--- src/rtl/display_annot_pkg.sv ---
// rtl/display_annot_pkg.sv - shared packet codes, sequencer states and payload sizing
// Imported by the scheduler, its source mux and the annotator so all agree on type codes.
package display_annot_pkg;

    localparam int CNT_W = 22;

    localparam logic [2:0] PKT_IMAGE = 3'd1;
    localparam logic [2:0] PKT_BBOX  = 3'd2;
    localparam logic [2:0] PKT_LOGO  = 3'd3;

    typedef enum logic [2:0] {
        ST_IDLE    = 3'd0,
        ST_SEL     = 3'd1,
        ST_HDR     = 3'd2,
        ST_PAYLOAD = 3'd3,
        ST_TRAILER = 3'd4
    } state_t;

    // Two pixels are packed per 64-bit word.
    function automatic int pixel_words(input int width, input int height);
        return (width * height) / 2;
    endfunction

endpackage

--- src/rtl/display_annot_src_mux.sv ---
// rtl/display_annot_src_mux.sv - combinational 3:1 valid/data/ready steering by packet type
// Ports: en (payload phase), sel (packet type), out_ready (downstream ready),
//        bbox/img/logo valid+data in and ready out, src_valid/src_data to the sequencer.
module display_annot_src_mux
    import display_annot_pkg::*;
(
    input  logic        en,
    input  logic [2:0]  sel,
    input  logic        out_ready,
    input  logic        bbox_valid,
    input  logic [63:0] bbox_data,
    output logic        bbox_ready,
    input  logic        img_valid,
    input  logic [63:0] img_data,
    output logic        img_ready,
    input  logic        logo_valid,
    input  logic [63:0] logo_data,
    output logic        logo_ready,
    output logic        src_valid,
    output logic [63:0] src_data
);

    // Unselected sources, and every source outside the payload phase, see ready=0.
    always_comb begin
        src_valid  = 1'b0;
        src_data   = '0;
        bbox_ready = 1'b0;
        img_ready  = 1'b0;
        logo_ready = 1'b0;
        if (en) begin
            case (sel)
                PKT_BBOX: begin
                    src_valid  = bbox_valid;
                    src_data   = bbox_data;
                    bbox_ready = out_ready;
                end
                PKT_IMAGE: begin
                    src_valid = img_valid;
                    src_data  = img_data;
                    img_ready = out_ready;
                end
                PKT_LOGO: begin
                    src_valid  = logo_valid;
                    src_data   = logo_data;
                    logo_ready = out_ready;
                end
                default: ;
            endcase
        end
    end

endmodule

--- src/rtl/display_annot_scheduler.sv ---
// rtl/display_annot_scheduler.sv - per-frame BBOX/IMAGE/LOGO packet sequencer for the annotator
// Ports: clk, rst (sync, active-high); frame_start, logo_en, bbox_upd control inputs;
//        bbox/img/logo valid/data/ready sources; out_valid/out_data/out_last/out_ready stream;
//        busy (sequence active), overrun (frame_start dropped this cycle).
module display_annot_scheduler
    import display_annot_pkg::*;
#(
    parameter int FRAME_WIDTH  = 540,
    parameter int FRAME_HEIGHT = 540,
    parameter int MAX_BBOX     = 16,
    parameter int LOGO_WIDTH   = 540,
    parameter int LOGO_HEIGHT  = 100
) (
    input  logic        clk,
    input  logic        rst,
    input  logic        frame_start,
    input  logic        logo_en,
    input  logic        bbox_upd,
    input  logic        bbox_valid,
    input  logic [63:0] bbox_data,
    output logic        bbox_ready,
    input  logic        img_valid,
    input  logic [63:0] img_data,
    output logic        img_ready,
    input  logic        logo_valid,
    input  logic [63:0] logo_data,
    output logic        logo_ready,
    output logic        out_valid,
    output logic [63:0] out_data,
    output logic        out_last,
    input  logic        out_ready,
    output logic        busy,
    output logic        overrun
);

    localparam int IMG_CNT  = pixel_words(FRAME_WIDTH, FRAME_HEIGHT);
    localparam int BBOX_CNT = MAX_BBOX;
    localparam int LOGO_CNT = pixel_words(LOGO_WIDTH, LOGO_HEIGHT);

    if (IMG_CNT >= (1 << CNT_W) || BBOX_CNT >= (1 << CNT_W) || LOGO_CNT >= (1 << CNT_W) ||
        IMG_CNT < 1 || BBOX_CNT < 1 || LOGO_CNT < 1) begin : g_bad_count
        $error("display_annot_scheduler: payload count does not fit the beat counter");
    end

    localparam logic [CNT_W-1:0] IMG_LAST  = CNT_W'(IMG_CNT - 1);
    localparam logic [CNT_W-1:0] BBOX_LAST = CNT_W'(BBOX_CNT - 1);
    localparam logic [CNT_W-1:0] LOGO_LAST = CNT_W'(LOGO_CNT - 1);

    state_t           state_q, state_d;
    logic [2:0]       sel_q, sel_d;
    logic [CNT_W-1:0] cnt_q, cnt_d;
    logic             bbox_pend_q, bbox_pend_d;
    logic             logo_q, logo_d;
    logic [CNT_W-1:0] last_idx;
    logic             mux_en;
    logic             src_valid;
    logic [63:0]      src_data;

    assign mux_en  = (state_q == ST_PAYLOAD);
    assign busy    = (state_q != ST_IDLE);
    assign overrun = frame_start && busy;

    display_annot_src_mux u_src_mux (
        .en         (mux_en),
        .sel        (sel_q),
        .out_ready  (out_ready),
        .bbox_valid (bbox_valid),
        .bbox_data  (bbox_data),
        .bbox_ready (bbox_ready),
        .img_valid  (img_valid),
        .img_data   (img_data),
        .img_ready  (img_ready),
        .logo_valid (logo_valid),
        .logo_data  (logo_data),
        .logo_ready (logo_ready),
        .src_valid  (src_valid),
        .src_data   (src_data)
    );

    always_comb begin
        case (sel_q)
            PKT_BBOX: last_idx = BBOX_LAST;
            PKT_LOGO: last_idx = LOGO_LAST;
            default:  last_idx = IMG_LAST;
        endcase
    end

    always_ff @(posedge clk) begin
        if (rst) begin
            state_q     <= ST_IDLE;
            sel_q       <= PKT_IMAGE;
            cnt_q       <= '0;
            bbox_pend_q <= 1'b0;
            logo_q      <= 1'b0;
        end else begin
            state_q     <= state_d;
            sel_q       <= sel_d;
            cnt_q       <= cnt_d;
            bbox_pend_q <= bbox_pend_d;
            logo_q      <= logo_d;
        end
    end

    always_comb begin
        state_d     = state_q;
        sel_d       = sel_q;
        cnt_d       = cnt_q;
        bbox_pend_d = bbox_pend_q || bbox_upd;
        logo_d      = logo_q;
        out_valid   = 1'b0;
        out_data    = '0;
        out_last    = 1'b0;
        case (state_q)
            ST_IDLE: begin
                if (frame_start) begin
                    state_d = ST_SEL;
                    logo_d  = logo_en;
                    sel_d   = bbox_pend_q ? PKT_BBOX : PKT_IMAGE;
                end
            end
            ST_SEL: state_d = ST_HDR;
            ST_HDR: begin
                out_valid = 1'b1;
                out_data  = {61'b0, sel_q};
                if (out_ready) begin
                    state_d = ST_PAYLOAD;
                    cnt_d   = '0;
                    // A bbox_upd landing on this very cycle stays pending for the next frame.
                    if (sel_q == PKT_BBOX) bbox_pend_d = bbox_upd;
                end
            end
            ST_PAYLOAD: begin
                out_valid = src_valid;
                out_data  = src_data;
                if (src_valid && out_ready) begin
                    cnt_d = cnt_q + CNT_W'(1);
                    if (cnt_q == last_idx) state_d = ST_TRAILER;
                end
            end
            ST_TRAILER: begin
                out_valid = 1'b1;
                out_last  = 1'b1;
                if (out_ready) begin
                    case (sel_q)
                        PKT_BBOX: begin
                            sel_d   = PKT_IMAGE;
                            state_d = ST_HDR;
                        end
                        PKT_IMAGE: begin
                            if (logo_q) begin
                                sel_d   = PKT_LOGO;
                                state_d = ST_HDR;
                            end else begin
                                state_d = ST_IDLE;
                            end
                        end
                        default: state_d = ST_IDLE;
                    endcase
                end
            end
            default: state_d = ST_IDLE;
        endcase
    end

endmodule

--- config.mk ---
export PLATFORM = ihp-sg13g2
export DESIGN_NAME = display_annot_scheduler
export DESIGN_NICKNAME = d
export VERILOG_FILES = /design/src/rtl/display_annot_pkg.sv /design/src/rtl/display_annot_src_mux.sv /design/src/rtl/display_annot_scheduler.sv
export SDC_FILE = /design/constraint.sdc
export NUM_CORES = 1
export LEC_CHECK = 0
export ABC_AREA = 1
export BUFFER_PORTS_ARGS = -buffer_cell sg13g2_buf_2
export CORE_ASPECT_RATIO = 1.1
export CORE_MARGIN = 24
export CORE_UTILIZATION = 46
export CTS_CLUSTER_SIZE = 8
export DETAILED_ROUTE_END_ITERATION = 6
export GPL_TIMING_DRIVEN = 0
export PLACE_DENSITY = 0.85
export RECOVER_POWER = 25
export SLEW_MARGIN = 20
export SYNTH_ARGS = -nofsm -noshare
export SYNTH_HDL_FRONTEND = slang
export SYNTH_SLANG_ARGS = --single-unit
export TNS_END_PERCENT = 50
--- constraint.sdc ---
create_clock -name clk -period 2.3 [get_ports clk]
set_input_delay 0.115 -clock clk [delete_from_list [all_inputs] [get_ports clk]]
set_output_delay 0.115 -clock clk [all_outputs]
set_load 0.005 [all_outputs]
--- ihp-sg13g2_excerpts/config.mk ---
# Excerpt of ihp-sg13g2/config.mk
# The design's config.mk overrides what is set with ?=.
export DONT_USE_CELLS += \
sg13g2_lgcp_1 \
sg13g2_sighold \
sg13g2_slgcp_1 \
sg13g2_dfrbp_2
export MIN_ROUTING_LAYER    ?= Metal2
export MAX_ROUTING_LAYER    ?= Metal5
--- ihp-sg13g2_excerpts/tech.lef ---
# Excerpt of ihp-sg13g2/lef/sg13g2_tech.lef
LAYER Metal2
  TYPE ROUTING ;
  DIRECTION VERTICAL ;
  PITCH 0.48 ;
  WIDTH 0.20 ;
END Metal2
LAYER Metal3
  TYPE ROUTING ;
  DIRECTION HORIZONTAL ;
  PITCH 0.42 ;
  WIDTH 0.20 ;
END Metal3
LAYER Metal4
  TYPE ROUTING ;
  DIRECTION VERTICAL ;
  PITCH 0.48 ;
  WIDTH 0.20 ;
END Metal4
LAYER Metal5
  TYPE ROUTING ;
  DIRECTION HORIZONTAL ;
  PITCH 0.42 ;
  WIDTH 0.20 ;
END Metal5
# Excerpt of ihp-sg13g2/lef/sg13g2_stdcell.lef
SITE CoreSite
  CLASS CORE ;
  SIZE 0.48 BY 3.78 ;
END CoreSite
--- ihp-sg13g2_excerpts/setRC.tcl ---
# Excerpt of ihp-sg13g2/setRC.tcl
# Resistance in kohm and capacitance in pF, per um of wire. Final timing uses extracted values instead.
set_layer_rc -layer Metal2 -resistance 2.53519E-03 -capacitance 1.69121E-04
set_layer_rc -layer Metal3 -resistance 1.54329E-03 -capacitance 1.82832E-04
set_layer_rc -layer Metal4 -resistance 6.31424E-04 -capacitance 1.66454E-04
set_layer_rc -layer Metal5 -resistance 6.84051E-04 -capacitance 8.57431E-05
set_wire_rc -signal -resistance 2.07259E-03 -capacitance 1.73072E-04
set_wire_rc -clock -resistance 2.48603E-03 -capacitance 1.44812E-04
--- ihp-sg13g2_excerpts/cells.lib ---
/* An excerpt, not the whole library; the values are those that the flow read. Cells: for some kinds
   of gate, the type with the most instances after synthesis of run 1. Some cells of the worst setup
   path after synthesis of run 1 are included. Delay tables are given for some arcs of that path,
   cut to the rows and columns near its slews and loads. The other tables are samples, cut to their
   first index points. Everything else is left out. */
/* ihp-sg13g2/lib/sg13g2_stdcell_typ_1p20V_25C.lib */
library (sg13g2_stdcell_typ_1p20V_25C) {
  delay_model : table_lookup;
  capacitive_load_unit (1,pf);
  leakage_power_unit : "1pW";
  time_unit : "1ns";
  voltage_unit : "1V";
  nom_temperature : 25;
  nom_voltage : 1.2;
  operating_conditions (sg13g2_stdcell_typ_1p20V_25C) {
    process : 1;
    temperature : 25;
    voltage : 1.2;
  }
  power_lut_template (POWER_7x7ds1) {
    variable_1 : input_transition_time;
    variable_2 : total_output_net_capacitance;
  }
  lu_table_template (TIMING_DELAY_7x7ds1) {
    variable_1 : input_net_transition;
    variable_2 : total_output_net_capacitance;
  }
  cell (sg13g2_a21oi_1) {
    area : 9.072;
    cell_leakage_power : 114.477;
    pin (Y) {
      direction : "output";
      function : "!((A1*A2)+B1)";
    }
    pin (A1) {
      direction : "input";
      capacitance : 0.00301392;
      rise_capacitance : 0.00298592;
      fall_capacitance : 0.00304192;
    }
    pin (A2) {
      direction : "input";
      capacitance : 0.00304949;
      rise_capacitance : 0.00309582;
      fall_capacitance : 0.00300316;
    }
    pin (B1) {
      direction : "input";
      capacitance : 0.00287829;
      rise_capacitance : 0.0029488;
      fall_capacitance : 0.00280779;
    }
  }
  cell (sg13g2_buf_4) {
    area : 14.5152;
    pin (X) {
      direction : "output";
      function : "A";
      timing () {
        related_pin : "A";
        timing_sense : positive_unate;
        timing_type : combinational;
        cell_fall (TIMING_DELAY_7x7ds1) {
          index_1 ("0.0186, 0.0966");
          index_2 ("0.001, 0.0936");
          values ( \
            "0.0624446, 0.126646", \
            "0.0998451, 0.165055" \
          );
        }
      }
    }
    pin (A) {
      direction : "input";
      capacitance : 0.00370215;
      rise_capacitance : 0.0038592;
      fall_capacitance : 0.00354511;
    }
  }
  cell (sg13g2_dfrbpq_1) {
    area : 48.9888;
    pin (Q) {
      direction : "output";
      function : "IQ";
      timing () {
        related_pin : "CLK";
        timing_sense : non_unate;
        timing_type : rising_edge;
        cell_rise (TIMING_DELAY_7x7ds1) {
          index_1 ("0.0186, 0.0966");
          index_2 ("0.001, 0.0234, 0.039");
          values ( \
            "0.156312, 0.221556, 0.264872", \
            "0.193883, 0.259702, 0.303134" \
          );
        }
      }
    }
    pin (CLK) {
      direction : "input";
      capacitance : 0.00276968;
      rise_capacitance : 0.00296935;
      fall_capacitance : 0.00253673;
    }
    pin (D) {
      direction : "input";
      capacitance : 0.00141962;
      rise_capacitance : 0.00140953;
      fall_capacitance : 0.00142972;
    }
    pin (RESET_B) {
      direction : "input";
      capacitance : 0.00508666;
      rise_capacitance : 0.00509659;
      fall_capacitance : 0.00507838;
    }
    ff (IQ,IQN) {
      clear : "RESET_B'";
      clocked_on : "CLK";
      next_state : "D";
    }
  }
  cell (sg13g2_nand2_1) {
    area : 7.2576;
    cell_leakage_power : 81.2456;
    pin (Y) {
      direction : "output";
      function : "!(A*B)";
      internal_power () {
        related_pin : "B";
        rise_power (POWER_7x7ds1) {
          index_1 ("0.0186, 0.0966, 0.174");
          index_2 ("0.001, 0.0234, 0.039");
          values ( \
            "0.00191815, 0.00206323, 0.00203896", \
            "0.00176814, 0.00192937, 0.00193448", \
            "0.00188254, 0.00186873, 0.00190522" \
          );
        }
      }
    }
    pin (A) {
      direction : "input";
      capacitance : 0.00288593;
      rise_capacitance : 0.00292764;
      fall_capacitance : 0.00284422;
    }
    pin (B) {
      direction : "input";
      capacitance : 0.00297812;
      rise_capacitance : 0.00309603;
      fall_capacitance : 0.0028602;
    }
  }
  cell (sg13g2_nand3_1) {
    area : 9.072;
    pin (Y) {
      direction : "output";
      function : "!(A*B*C)";
      timing () {
        related_pin : "A";
        timing_sense : negative_unate;
        timing_type : combinational;
        cell_fall (TIMING_DELAY_7x7ds1) {
          index_1 ("0.0186, 0.0966, 0.174");
          index_2 ("0.001, 0.0234");
          values ( \
            "0.0439296, 0.180243", \
            "0.0694206, 0.217081", \
            "0.0856332, 0.252329" \
          );
        }
      }
      timing () {
        related_pin : "B";
        timing_sense : negative_unate;
        timing_type : combinational;
        cell_fall (TIMING_DELAY_7x7ds1) {
          index_1 ("0.0186, 0.0966");
          index_2 ("0.001, 0.0234");
          values ( \
            "0.0533148, 0.188643", \
            "0.0793009, 0.223065" \
          );
        }
      }
    }
    pin (A) {
      direction : "input";
      capacitance : 0.00287977;
      rise_capacitance : 0.00291574;
      fall_capacitance : 0.0028438;
    }
    pin (B) {
      direction : "input";
      capacitance : 0.00300949;
      rise_capacitance : 0.00311491;
      fall_capacitance : 0.00290407;
    }
    pin (C) {
      direction : "input";
      capacitance : 0.00297917;
      rise_capacitance : 0.00310025;
      fall_capacitance : 0.00285809;
    }
  }
  cell (sg13g2_nor2_1) {
    area : 7.2576;
    cell_leakage_power : 82.9235;
    pin (Y) {
      direction : "output";
      function : "!(A+B)";
      internal_power () {
        related_pin : "B";
        rise_power (POWER_7x7ds1) {
          index_1 ("0.0186, 0.0966, 0.174");
          index_2 ("0.001, 0.0234");
          values ( \
            "0.00214703, 0.00254861", \
            "0.00206685, 0.00230515", \
            "0.00221496, 0.00228389" \
          );
        }
      }
    }
    pin (A) {
      direction : "input";
      capacitance : 0.00304068;
      rise_capacitance : 0.00301218;
      fall_capacitance : 0.00306918;
    }
    pin (B) {
      direction : "input";
      capacitance : 0.00291906;
      rise_capacitance : 0.00299277;
      fall_capacitance : 0.00284534;
    }
  }
  cell (sg13g2_nor2_2) {
    area : 10.8864;
    pin (Y) {
      direction : "output";
      function : "!(A+B)";
      timing () {
        related_pin : "A";
        timing_sense : negative_unate;
        timing_type : combinational;
        cell_rise (TIMING_DELAY_7x7ds1) {
          index_1 ("0.0186, 0.0966, 0.174");
          index_2 ("0.001, 0.0234");
          values ( \
            "0.0393946, 0.106203", \
            "0.0627281, 0.136898", \
            "0.0745904, 0.16073" \
          );
        }
      }
    }
    pin (A) {
      direction : "input";
      capacitance : 0.00580332;
      rise_capacitance : 0.0057576;
      fall_capacitance : 0.00584904;
    }
    pin (B) {
      direction : "input";
      capacitance : 0.00560432;
      rise_capacitance : 0.00575112;
      fall_capacitance : 0.00545751;
    }
  }
  cell (sg13g2_nor2b_2) {
    area : 12.7008;
    pin (Y) {
      direction : "output";
      function : "!(A+!B_N)";
      timing () {
        related_pin : "B_N";
        timing_sense : positive_unate;
        timing_type : combinational;
        cell_rise (TIMING_DELAY_7x7ds1) {
          index_1 ("0.0186, 0.0966, 0.174");
          index_2 ("0.001, 0.0468, 0.078");
          values ( \
            "0.0785573, 0.213982, 0.30378", \
            "0.116584, 0.252127, 0.34221", \
            "0.14183, 0.278166, 0.368214" \
          );
        }
      }
    }
    pin (A) {
      direction : "input";
      capacitance : 0.00567165;
      rise_capacitance : 0.00582798;
      fall_capacitance : 0.00551533;
    }
    pin (B_N) {
      direction : "input";
      capacitance : 0.00268047;
      rise_capacitance : 0.00272502;
      fall_capacitance : 0.00263592;
    }
  }
  cell (sg13g2_nor3_2) {
    area : 16.3296;
    pin (Y) {
      direction : "output";
      function : "!(A+B+C)";
      timing () {
        related_pin : "C";
        timing_sense : negative_unate;
        timing_type : combinational;
        cell_rise (TIMING_DELAY_7x7ds1) {
          index_1 ("0.0186, 0.0966, 0.174");
          index_2 ("0.001, 0.0468, 0.078");
          values ( \
            "0.0462979, 0.253526, 0.390759", \
            "0.0695274, 0.282839, 0.420789", \
            "0.0837911, 0.313448, 0.451341" \
          );
        }
      }
    }
    pin (A) {
      direction : "input";
      capacitance : 0.00575969;
      rise_capacitance : 0.00569391;
      fall_capacitance : 0.00582547;
    }
    pin (B) {
      direction : "input";
      capacitance : 0.0057518;
      rise_capacitance : 0.00575015;
      fall_capacitance : 0.00575344;
    }
    pin (C) {
      direction : "input";
      capacitance : 0.00557185;
      rise_capacitance : 0.00574315;
      fall_capacitance : 0.00540054;
    }
  }
}
; ---- Cells and area after synthesis of run 1, for the excerpt's cell types
[synth_cell_usage]
columns = cell, count, area_um2
row1 = nor2_1, 69, 500.8
row2 = nand2_1, 66, 479.0
row3 = a21oi_1, 43, 390.1
row4 = dfrbpq_1, 29, 1420.7
row5 = nand3_1, 15, 136.1
row6 = nor2_2, 6, 65.3
row7 = nor3_2, 3, 49.0
row8 = buf_4, 1, 14.5
row9 = nor2b_2, 1, 12.7
row10 = other types (19), 230, 2192.6
row11 = total, 463, 5260.8

; ---- Worst setup path after synthesis of run 1, arc by arc
; No wires, ideal clock.
[synth_launch]
path_kind = flip-flop to flip-flop
launch_clk_at_ns = 0.0000
[synth_arcs]
columns = cell, pins, edges, input_transition_ns, output_load_pF, arc_delay_ns, out_arrival_ns
row1 = dfrbpq_1, CLK->Q, rise->rise, 0.0000, 0.0092, 0.1711, 0.1711
row2 = nand3_1, B->Y, rise->fall, 0.0485, 0.0145, 0.1468, 0.3179
row3 = nor2_2, A->Y, fall->rise, 0.1441, 0.0062, 0.0891, 0.4070
row4 = nand3_1, B->Y, rise->fall, 0.0568, 0.0108, 0.1267, 0.5337
row5 = nor3_2, C->Y, fall->rise, 0.1204, 0.0116, 0.1247, 0.6584
row6 = nand3_1, A->Y, rise->fall, 0.1215, 0.0036, 0.0921, 0.7505
row7 = buf_4, A->X, fall->fall, 0.0713, 0.0196, 0.1008, 0.8512
row8 = nor3_2, C->Y, fall->rise, 0.0316, 0.0094, 0.0881, 0.9393
row9 = nand3_1, A->Y, rise->fall, 0.0963, 0.0055, 0.0991, 1.0385
row10 = nand2b_2, B->Y, fall->rise, 0.0817, 0.0027, 0.0384, 1.0768
row11 = nor2b_2, B_N->Y, rise->rise, 0.0287, 0.0014, 0.0847, 1.1615
[synth_path_end]
t_arrival_ns = 1.1615
required_ns = 2.1806
path_slack_ns = 1.0191

==> qor.csv, run 1 <==
stage;metric;value;unit
yosys;ys_seq_elements;29;
finish;final_common_cell;buf_2;
finish;nFillCells;601;
min_path;holdPathEnd;bbox_pend_q;
timing;hold_viol_final;0;
yosys;synth_cells;463;
clock_tree;postCtsSetupBuffers;0;
clock_tree;root_buffer;buf_4;
finish;drive_gt1_frac;0.349;
floorplan;dieArea;24000;µm²
drt;metal3_length;13100;µm
finish;insertedDiodeCount;0;
setup_path;r2r_setup_slack;0.45;ns
global_routing;grt_pass1_wl;36700;µm
floorplan;core_region_area;11200;µm²
pwr;leakagePower;223;nW
drt;wl_per_cell;33.0;µm
drt;firstDrtPassIters;5;
timing;whs;0.0753;ns
setup_path;r2r_cells;14;
finish;multiInputGateArea;3390;µm²
yosys;syn_area_per_cell;11.4;µm²
timing;setup_viol;0;
clock_tree;cts_num_sinks;29;
setup_path;start_kind;register;
timing;final.min_clock_period;1.85;ns
placed_design;numPortBuffers;271;
setup_path;worstReg2RegEnd;cnt_q[13];
floorplan;die_w;150;µm
finish;area_growth;57.1;%
setup_path;critical_path_required;2.40;ns
placed_design;dpl.hpwl;24200;µm
finish;fin_util;0.741;
setup_path;max_stage_delay;0.21;ns
yosys;yosys_warnings;1;
min_path;min_from;bbox_upd;
clock_tree;insertion_delay;0.22;ns
drt;drtIter0Drc;374;
min_path;hold_class;in -> reg;
setup_path;rr_startpoint;sel_q[1];
setup_path;crit_buf_inv;4;
setup_path;crit_family;simple AND/OR/NAND/NOR gates;
clock_tree;cts.htree.levels;3;
clock_tree;cts_made_buffers;9;
clock_tree;clkTransAtPathRegs;0.04;ns
timing;slew_viol_final;0;
floorplan;initial_core_util;0.472;
timing;tns;0;ns
outcome;status;finished, final reports clean;
finish;mostFrequentLayoutCells;buf_2, buf_1, nor2_1;
timing;fin_crit_sh;0.803;
global_routing;grt_pass1_vias;4319;
pwr;pwr_density_cell;257;nW/µm²
clock_tree;post_cts_resized;0;
global_routing;grt_usage;0.143;
timing;fin_skew;0.00474;ns
clock_tree;cts_tree;built;
timing;drv_fanout;0;
run;drv_cap;0;
floorplan;fp-row-count;29;
setup_path;critical_path_class;reg -> reg;
global_routing;grt_antenna_before_repair;0;
setup_path;path_max_fanout;8;
pwr;max-vdd-ir-drop;5520;µV
drt;drtAntennaViolNets;0;
yosys;ys_seq_area_frac;0.270;
setup_path;crit_arrival;1.94;ns
yosys;netlist_area;5260;µm²
drt;drc_errors;0;
drt;drt-total-wl;26600;µm
global_routing;grt_max_degree;9;
floorplan;taps;0;
setup_path;cpMaxStageDelayCell;dfrbpq_1;
finish;seq_area;1420;µm²
clock_tree;cts_buffer_depth;2;
placed_design;place.gp.congestion;0.767;
timing;fmax;0.542;GHz
setup_path;crit_path_end_kind;register;
setup_path;crit_path_cell_trace;inv_1 -> nor2_2 -> buf_1 -> buf_1 -> nand2_1 -> nand3_1 -> nand2_1 -> nand2_1 -> nand2_1 -> nor2_2 -> nand3b_1 -> inv_1 -> a21oi_1 -> nor2_1;
timing;slew_headroom;0.906;
timing;grt_setup_unrepaired;no;
timing;tightest_slew;0.235;ns
floorplan;dieHeight;160;µm
min_path;holdPathStages;3;
finish;finalNetCount;1005;
setup_path;crit_top_cell;nand2_1;
drt;dr_wl_metal4;2040;µm
drt;vias;4733;
yosys;yosysUniqueCellTypes;28;
clock_tree;hold_buffers;0;
global_routing;grt-ovfl-total;0;
setup_path;critPathLaunch;sel_q[1];
floorplan;ios;272;
drt;viasPerCell;5.88;
drt;drt-metal2-wl;11400;µm
==> layout make-up <==
cell class,count,area share
clock inverters,3,0.00198
flip-flops and latches,29,0.172
plain buffers,31,0.0283
multi-input cells,365,0.410
clock buffers,9,0.0158
inverters,37,0.0244
tie cells,29,0.0255
repair buffers,302,0.322
==> power breakdown <==
part           total, mW  switching (mW)  internal, mW
logic               1.10           0.668         0.430
registers          0.760          0.0220         0.738
clock network      0.267           0.120         0.146
==> registers in the layout (all words and copies together) (netlist names) <==
signal,count
cnt_q,22
logo_q,1
bbox_pend_q,1
state_q,3
sel_q,2
==> cells in the mapped netlist <==
cell type | n | area (µm²)
nand2_2 | 2 | 21.8
a21o_1 | 1 | 12.7
buf_2 | 2 | 18.1
buf_1 | 28 | 203
nand2_1 | 66 | 479
nor3_2 | 3 | 49.0
nand3_1 | 15 | 136
dfrbpq_1 | 29 | 1420
inv_1 | 36 | 196
a221oi_1 | 38 | 552
nor2_2 | 6 | 65.3
inv_2 | 1 | 7.26
o21ai_1 | 19 | 172
nor4_1 | 3 | 32.7
and3_1 | 1 | 12.7
nor2b_1 | 40 | 363
nand2b_2 | 1 | 14.5
nand3b_1 | 2 | 25.4
buf_4 | 1 | 14.5
nor2b_2 | 1 | 12.7
nor3_1 | 19 | 172
and2_1 | 2 | 18.1
nand2b_1 | 3 | 27.2
nor2_1 | 69 | 501
nand4_1 | 5 | 54.4
a22oi_1 | 26 | 282
a21oi_1 | 43 | 390
tiehi | 1 | 7.26
==> cell families (layout without fill, tap and decap cells) <==
family	after synthesis	count (layout)	share of synthesized area
buf+inv	68	382	0.0835
compound gates	127	127	0.268
other cells	1	29	0.00138
simple gates	238	238	0.377
flops	29	29	0.270
==> routing by layer <==
| layer | vias to the layer above | share of wire | track usage |
|---|---|---|---|
| Metal5 | - | 0.00049 | 0 |
| Metal4 | 6 | 0.077 | 0.0103 |
| Metal3 | 271 | 0.49 | 0.236 |
| Metal2 | 2155 | 0.43 | 0.337 |
| Metal1 | 2301 | - | - |
==> worst min-delay path, cell delays in order <==
cell and delay [ns]:
buf_2 0.06, inv_1 0.03, a21oi_1 0.05
==> per-stage QoR <==
step	setup slack (ns)	instance area, µm²	power [mW]	instances
6_report	0.454	8260	2.12	805
5_1_grt	0.276	8260	2.28	805
4_1_cts	0.541	8300	2.13	805
3_5_place_dp	0.627	8150	1.86	793
3_3_place_gp	0.821	7920	1.76	762
2_1_floorplan	1.02	5460	1.37	491
==> worst max path at each step <==
stage | cells after the start | to | slack [ns]
CTS | 11 | out_data[33] | 0.54
floorplan | 10 | cnt_q[21] | 1.02
global placement | 12 | cnt_q[14] | 0.82
detailed placement | 14 | cnt_q[9] | 0.63
global route | 14 | cnt_q[13] | 0.28
finish | 14 | cnt_q[13] | 0.45
No activity file was read; power rests on OpenSTA's default activity.
==> run 2, diff against run 1 <==
--- a/config.mk
+++ b/config.mk
@@ -5,15 +5,15 @@
 export SDC_FILE = /design/constraint.sdc
 export NUM_CORES = 1
 export LEC_CHECK = 0
-export ABC_AREA = 1
+export ABC_AREA = 0
 export BUFFER_PORTS_ARGS = -buffer_cell sg13g2_buf_2
 export CORE_ASPECT_RATIO = 1.1
 export CORE_MARGIN = 24
-export CORE_UTILIZATION = 46
+export CORE_UTILIZATION = 41
 export CTS_CLUSTER_SIZE = 8
 export DETAILED_ROUTE_END_ITERATION = 6
 export GPL_TIMING_DRIVEN = 0
-export PLACE_DENSITY = 0.85
+export PLACE_DENSITY = 0.76
 export RECOVER_POWER = 25
 export SLEW_MARGIN = 20
 export SYNTH_ARGS = -nofsm -noshare
==> constraint.sdc (replaced) <==
create_clock -name clk -period 1.56 [get_ports clk]
set_input_delay 0.078 -clock clk [delete_from_list [all_inputs] [get_ports clk]]
set_output_delay 0.078 -clock clk [all_outputs]
set_load 0.005 [all_outputs]
==> run 2 against run 1 <==
Area after synthesis rose by 18%. Clock-buffer cell count did not move. Global-route usage fell by 1.9 points. Hold slack got worse by 0.040 ns. Die area rose by 22%. Combinational power fell by 15%. Register-to-register slack got worse by 0.31 ns. Via count rose by 9.8%. Critical path depth fell by 4. Non-clock buffer count rose by 27. Critical path type is now reg -> out. Critical endpoint is now out_data[41]. Largest cell class unchanged. Clock skew rose by 0.00088 ns.
==> qor.csv, run 2 <==
stage;metric;value;unit;change
clock_tree;cts_num_sinks;29;;unchanged
floorplan;dieArea;29300;µm²;+22%
finish;finalNonFillerCells;831;;+3.2%
clock_tree;cts_buffer_depth;2;;unchanged
clock_tree;cts_tree;built;;
global_routing;grt_pass1_wl;39600;µm;+7.8%
clock_tree;root_buffer;buf_4;;
pwr;clock_power_share;0.171;;+0.045
finish;fin_util;0.654;;-0.0864
floorplan;fp-row-count;33;;+14%
floorplan;dieHeight;177;µm;+11%
setup_path;crit_path_end_kind;primary output;;
placed_design;place.gp.congestion;0.748;;-2.6%
drt;dr_wl_metal4;1790;µm;-12%
setup_path;rr_startpoint;state_q[1];;
min_path;min_from;logo_en;;
yosys;synthSimpleGateAreaFrac;0.302;;-0.0753
pwr;seqPwrFrac;0.436;;+0.078
yosys;netlist_area;6210;µm²;+18%
clock_tree;clkTransAtPathRegs;0.04;ns;about the same
global_routing;grt-ovfl-total;0;;unchanged
setup_path;r2r_cells;9;;-5
yosys;synth_xor_xnor_area_share;0.0304;;+0.0304
yosys;synth_top_area_frac;0.229;;-0.0413
yosys;yosys-top-cells-area;dfrbpq_1, mux2_1, a22oi_1, nor2_1, buf_1;;
yosys;synth_top_flop_cell;dfrbpq_1;;
timing;fin_crit_sh;0.948;;
timing;final.min_clock_period;1.48;ns;
floorplan;die_w;165;µm;+10%
yosys;ys_seq_area_frac;0.229;;-0.0413
min_path;holdPathEnd;logo_q;;
floorplan;initial_core_util;0.425;;-0.0463
drt;metal3_length;14000;µm;+7.0%
drt;firstDrtPassIters;4;;-1
yosys;ys_seq_elements;29;;unchanged
yosys;synth_cells;480;;+3.7%
timing;tightest_slew;0.353;ns;+0.118 ns
timing;setup_viol;0;;unchanged
timing;fin_skew;0.00562;ns;+0.000880 ns
timing;slew_headroom;0.859;;-0.0471
setup_path;crit_arrival;1.40;ns;-0.54 ns
timing;slew_viol_final;0;;unchanged
floorplan;taps;0;;unchanged
finish;area_growth;53.9;%;
drt;drt-total-wl;28500;µm;+7.3%
drt;drt-metal2-wl;12600;µm;+11%
yosys;syn_area_per_cell;12.9;µm²;+14%
yosys;synth_comb_area_leader;simple AND/OR/NAND/NOR gates;;
finish;drive_gt1_frac;0.394;;+0.0444
global_routing;grt_usage;0.124;;-0.0195
finish;finalNetCount;1031;;+2.6%
drt;wl_per_cell;34.3;µm;+4.0%
global_routing;grt_antenna_before_repair;0;;unchanged
floorplan;ios;272;;unchanged
setup_path;critical_path_class;reg -> out;;
finish;mostFrequentLayoutCells;buf_2, nor2_1, a22oi_1;;
finish;largest-register;cnt_q;;
yosys;synth.most_common_cell;nor2_1;;
pwr;leakagePower;378;nW;+70%
placed_design;dpl.hpwl;25200;µm;+3.9%
placed_design;numPortBuffers;269;;-0.74%
finish;design_area;9560;µm²;+16%
pwr;power_frac_comb;0.394;;-0.123
setup_path;critical_path_required;1.48;ns;-0.92 ns
setup_path;path_max_fanout;8;;unchanged
clock_tree;cts_made_buffers;9;;unchanged
timing;fmax;0.676;GHz;
floorplan;core_region_area;14600;µm²;+31%
finish;top_regs;cnt_q (22), state_q (3), sel_q (2);;
yosys;synth_compound_gate_area_share;0.167;;-0.101
pwr;pwr_density_cell;249;nW/µm²;-3.2%
pwr;max-vdd-ir-drop;2780;µV;-50%
yosys;post-synth-top-area-cell;dfrbpq_1;;
clock_tree;cts.htree.levels;3;;unchanged
yosys;yosysUniqueCellTypes;33;;+18%
min_path;hold_class;in -> reg;;
global_routing;grt_max_degree;9;;unchanged
timing;hold_viol_final;0;;unchanged
finish;nFillCells;798;;+33%
timing;drv_fanout;0;;unchanged
min_path;holdPathStages;3;;unchanged
drt;vias;5197;;+9.8%
setup_path;start_kind;register;;
clock_tree;insertion_delay;0.23;ns;about the same
finish;largest_register_ffs;22;;unchanged
global_routing;grt_pass1_vias;4846;;+12%
pwr;p_switching;654;µW;-19%
pwr;internal-power;1.73;mW;+31%
run;drv_cap;0;;unchanged
drt;viasPerCell;6.25;;+6.4%
timing;tns;0;ns;unchanged
finish;final_common_cell;buf_2;;
yosys;yosys_warnings;1;;unchanged
setup_path;worstReg2RegEnd;cnt_q[10];;
timing;whs;0.0357;ns;-0.0397 ns
pwr;switching_share;0.275;;-0.107
placed_design;placedCellCount;816;;+2.9%
placed_design;dpl_cell_area;9140;µm²;+12%
yosys;yosys-top-cells-count;nor2_1, a22oi_1, mux2_1;;
yosys;synthMuxAreaShare;0.193;;+0.193
drt;drtAntennaViolNets;0;;unchanged
drt;drc_errors;0;;unchanged
setup_path;r2r_setup_slack;0.14;ns;-0.31 ns
outcome;status;finished, final reports clean;;
finish;insertedDiodeCount;0;;unchanged
drt;drtIter0Drc;469;;+25%
run 2: what timing repair did:
item                                    in CTS  in global routing
gates resized for setup                     37                 31
endpoints found under the setup margin      70                 62
pin swaps                                    0                  2
hold buffers                                 1                  0
setup buffers                                2                  1
endpoints found under the hold margin        1                  0
run 2: worst max-delay path, cell delays in order, from the launching register on:
cell and delay (ns):
dfrbpq_1 0.18, buf_2 0.08, buf_4 0.11, nand3b_1 0.08, buf_2 0.10, buf_2 0.10, buf_4 0.10, buf_1 0.10
buf_2 0.13, nor2_1 0.10, buf_2 0.10
run 2: logic make-up (layout without fill, tap and decap cells):
group,after synthesis,after routing
AND/OR/NAND/NOR,215,215
XOR/XNOR,13,13
buffers and inverters,58,381
AO/OA/AOI/OAI,98,98
other,1,29
flip-flops,29,29
multiplexers,66,66
run 2: stage by stage:
stage / setup slack [ns] / total power [mW]
2_1_floorplan: 0.301 / 1.50
3_3_place_gp: 0.0840 / 1.81
3_5_place_dp: -0.221 / 1.89
4_1_cts: 0.00156 / 2.33
5_1_grt: -0.00695 / 2.50
6_report: 0.0816 / 2.38
run 2: per-layer routing:
layer | track usage | part of all wire
Metal2 | 0.295 | 0.44
Metal3 | 0.206 | 0.49
Metal4 | 0.00276 | 0.063
Metal5 | 0 | 0.0026
run 2: power groups by stage:
stage	clock [mW]	sequential, mW	combinational (mW)
after floorplan	0	1.04	0.456
after global placement	0	1.05	0.767
after detailed placement	0	1.05	0.839
after CTS	0.422	1.04	0.876
after global routing	0.454	1.04	1.01
final	0.406	1.04	0.937
run 2: cell type report:
| class | instances | area [µm²] | area share |
|---|---|---|---|
| multi-input combinational | 392 | 4310 | 0.451 |
| sequential | 29 | 1420 | 0.149 |
| clock inverter | 3 | 16.3 | 0.00171 |
| timing repair buffer | 312 | 2980 | 0.312 |
| tie | 29 | 210 | 0.0220 |
| clock buffer | 9 | 131 | 0.0137 |
| buffer | 48 | 443 | 0.0463 |
| inverter | 9 | 49.0 | 0.00512 |
run 2: worst max-delay path by stage:
stage	slack (ns)	cells after the start	to	from
after floorplan	0.30	7	cnt_q[21]	cnt_q[5]
after global placement	0.08	5	cnt_q[21]	cnt_q[0]
after detailed placement	-0.22	10	out_data[61]	sel_q[0]
after CTS	0.002	10	out_data[9]	sel_q[1]
after global routing	-0.007	9	out_data[61]	sel_q[0]
final	0.08	10	out_data[41]	state_q[1]
==> run 3, diff against run 2 <==
--- a/config.mk
+++ b/config.mk
@@ -6,8 +6,9 @@
 export NUM_CORES = 1
 export LEC_CHECK = 0
 export ABC_AREA = 0
+export ABC_CLOCK_PERIOD_IN_PS = 1560
 export BUFFER_PORTS_ARGS = -buffer_cell sg13g2_buf_2
-export CORE_ASPECT_RATIO = 1.1
+export CORE_ASPECT_RATIO = 0.7
 export CORE_MARGIN = 24
 export CORE_UTILIZATION = 41
 export CTS_CLUSTER_SIZE = 8
==> run 3 against run 2 <==
Largest power group unchanged. Cell count grew 0.36%. Sequential power about the same. Critical path depth is 2 lower.
==> qor.csv, run 3 (synthesis gave the netlist of run 2 again) <==
stage;metric;value;unit;change
timing;slew_headroom;0.852;;-0.00693
setup_path;critical_path_required;1.61;ns;+0.13 ns
clock_tree;root_buffer;buf_8;;
setup_path;path_max_fanout;8;;unchanged
finish;finalNetCount;1034;;+0.29%
pwr;power_frac_comb;0.348;;-0.046
timing;hold_viol_final;0;;unchanged
clock_tree;cts_made_buffers;9;;unchanged
pwr;p_switching;675;µW;+3.3%
clock_tree;cts_buffer_depth;2;;unchanged
floorplan;ios;272;;unchanged
global_routing;grt_antenna_before_repair;0;;unchanged
floorplan;dieHeight;151;µm;-15%
clock_tree;cts.htree.levels;3;;unchanged
min_path;hold_class;in -> reg;;
drt;firstDrtPassIters;5;;+1
pwr;internal-power;1.91;mW;+11%
setup_path;cpMaxStageDelayCell;a21oi_1;;
setup_path;max_stage_delay;0.23;ns;+0.05 ns
clock_tree;hold_buffers;0;;-1
pwr;leakagePower;367;nW;-3.0%
finish;largest_register_ffs;22;;unchanged
clock_tree;insertion_delay;0.17;ns;-0.06 ns
finish;fin_util;0.661;;+0.00626
pwr;max-vdd-ir-drop;4400;µV;+58%
floorplan;core_region_area;14400;µm²;-1.2%
clock_tree;cts_num_sinks;29;;unchanged
drt;drtAntennaViolNets;0;;unchanged
floorplan;fp-row-count;26;;-21%
drt;viasPerCell;6.22;;-0.53%
pwr;switching_share;0.261;;-0.0138
floorplan;initial_core_util;0.430;;+0.00513
timing;drv_fanout;0;;unchanged
clock_tree;clkTransAtPathRegs;0.02;ns;-0.02 ns
timing;final.min_clock_period;1.50;ns;+0.0177 ns
finish;mostFrequentLayoutCells;buf_2, nor2_1, a22oi_1;;
timing;tightest_slew;0.370;ns;+0.0174 ns
global_routing;grt_usage;0.128;;+0.00415
finish;top_regs;cnt_q (22), state_q (3), sel_q (2);;
clock_tree;cts_tree;built;;
pwr;pwr_density_cell;271;nW/µm²;+9.0%
placed_design;place.gp.congestion;0.660;;-12%
setup_path;start_kind;register;;
finish;nFillCells;798;;unchanged
drt;vias;5188;;-0.17%
finish;final_common_cell;buf_2;;
global_routing;grt-ovfl-total;0;;unchanged
finish;largest-register;cnt_q;;
global_routing;grt_max_degree;9;;unchanged
floorplan;taps;0;;unchanged
finish;insertedDiodeCount;0;;unchanged
setup_path;critical_path_class;reg -> reg;;
timing;setup_viol;0;;unchanged
timing;fin_crit_sh;0.959;;+0.0113
run;drv_cap;0;;unchanged
finish;drive_gt1_frac;0.375;;-0.0182
outcome;status;finished, final reports clean;;
timing;fin_skew;0.00251;ns;-0.00311 ns
timing;fmax;0.668;GHz;-1.2%
floorplan;dieArea;29500;µm²;+0.60%
setup_path;crit_path_cell_trace;buf_2 -> buf_4 -> nand3b_1 -> a21oi_1 -> buf_1 -> nand2_1 -> nor3_2 -> mux2_1;;
drt;drt-total-wl;29000;µm;+1.7%
timing;whs;0.0806;ns;+0.0449 ns
pwr;seqPwrFrac;0.402;;-0.034
pwr;power;2.59;mW;+8.7%
global_routing;grt_pass1_wl;40500;µm;+2.3%
placed_design;dpl.hpwl;25700;µm;+2.2%
global_routing;grt_pass1_vias;5110;;+5.4%
finish;area_growth;53.5;%;
pwr;clock_power_share;0.250;;+0.079
drt;drc_errors;0;;unchanged
drt;wl_per_cell;34.8;µm;+1.3%
setup_path;crit_arrival;1.54;ns;+0.14 ns
timing;slew_viol_final;0;;unchanged
setup_path;crit_path_end_kind;register;;
floorplan;die_w;195;µm;+18%
drt;drtIter0Drc;433;;-7.7%
placed_design;numPortBuffers;269;;unchanged
run 3: worst max-delay path, delay by kind of cell (launching register included):
kind | cells | cell delay, ns
AO/OA/AOI/OAI | 1 | 0.23
buffers and inverters | 3 | 0.31
flip-flops | 1 | 0.17
multiplexers | 1 | 0.19
AND/OR/NAND/NOR | 3 | 0.47
run 3: layer usage:
layer	global-route usage	routed length [µm]	vias up
Metal1	-	-	2438
Metal2	0.329	14600	2473
Metal3	0.196	12400	270
Metal4	0.00531	1910	7
Metal5	0	39	-
run 3: timing repair:
item	4_1_cts	5_1_grt
setup buffers	0	7
resized for setup	22	23
setup endpoints to repair	68	69
pin swaps	0	1
run 3: power groups by stage:
stage | combinational (mW) | clock (mW) | sequential (mW)
final | 0.899 | 0.647 | 1.04
after global routing | 0.969 | 0.695 | 1.04
after CTS | 0.860 | 0.658 | 1.04
after detailed placement | 0.840 | 0 | 1.05
after global placement | 0.772 | 0 | 1.05
after floorplan | 0.456 | 0 | 1.04
run 3: path summary, 6_finish.rpt:
kind                   start     endpoint  slack (ns)  cells past startpoint
setup / recovery  state_q[1]    cnt_q[21]        0.06                      8
hold / removal      bbox_upd  bbox_pend_q        0.08                      3
setup reg to reg  state_q[1]    cnt_q[21]        0.06                      8
hold reg to reg    cnt_q[20]    cnt_q[20]        0.32                      1
run 3: layout make-up:
type	instances	area, µm²	share of cell area
sequential	29	1420	0.149
clock buffer	9	212	0.0223
multi-input combinational	392	4300	0.450
timing repair buffer	315	2900	0.304
buffer	48	432	0.0453
clock inverter	3	16.3	0.00171
inverter	9	49.0	0.00514
tie	29	210	0.0221
run 3: through the flow:
stage / TNS [ns] / area [µm²] / worst slack (ns) / std cells
final: 0 / 9540 / 0.0639 / 834
after detailed placement: -4.39 / 9140 / -0.232 / 816
after CTS: 0 / 9420 / 0.00591 / 827
after global routing: -0.00105 / 9540 / -0.00105 / 834
after global placement: 0 / 8860 / 0.103 / 777
after floorplan: 0 / 6420 / 0.301 / 508
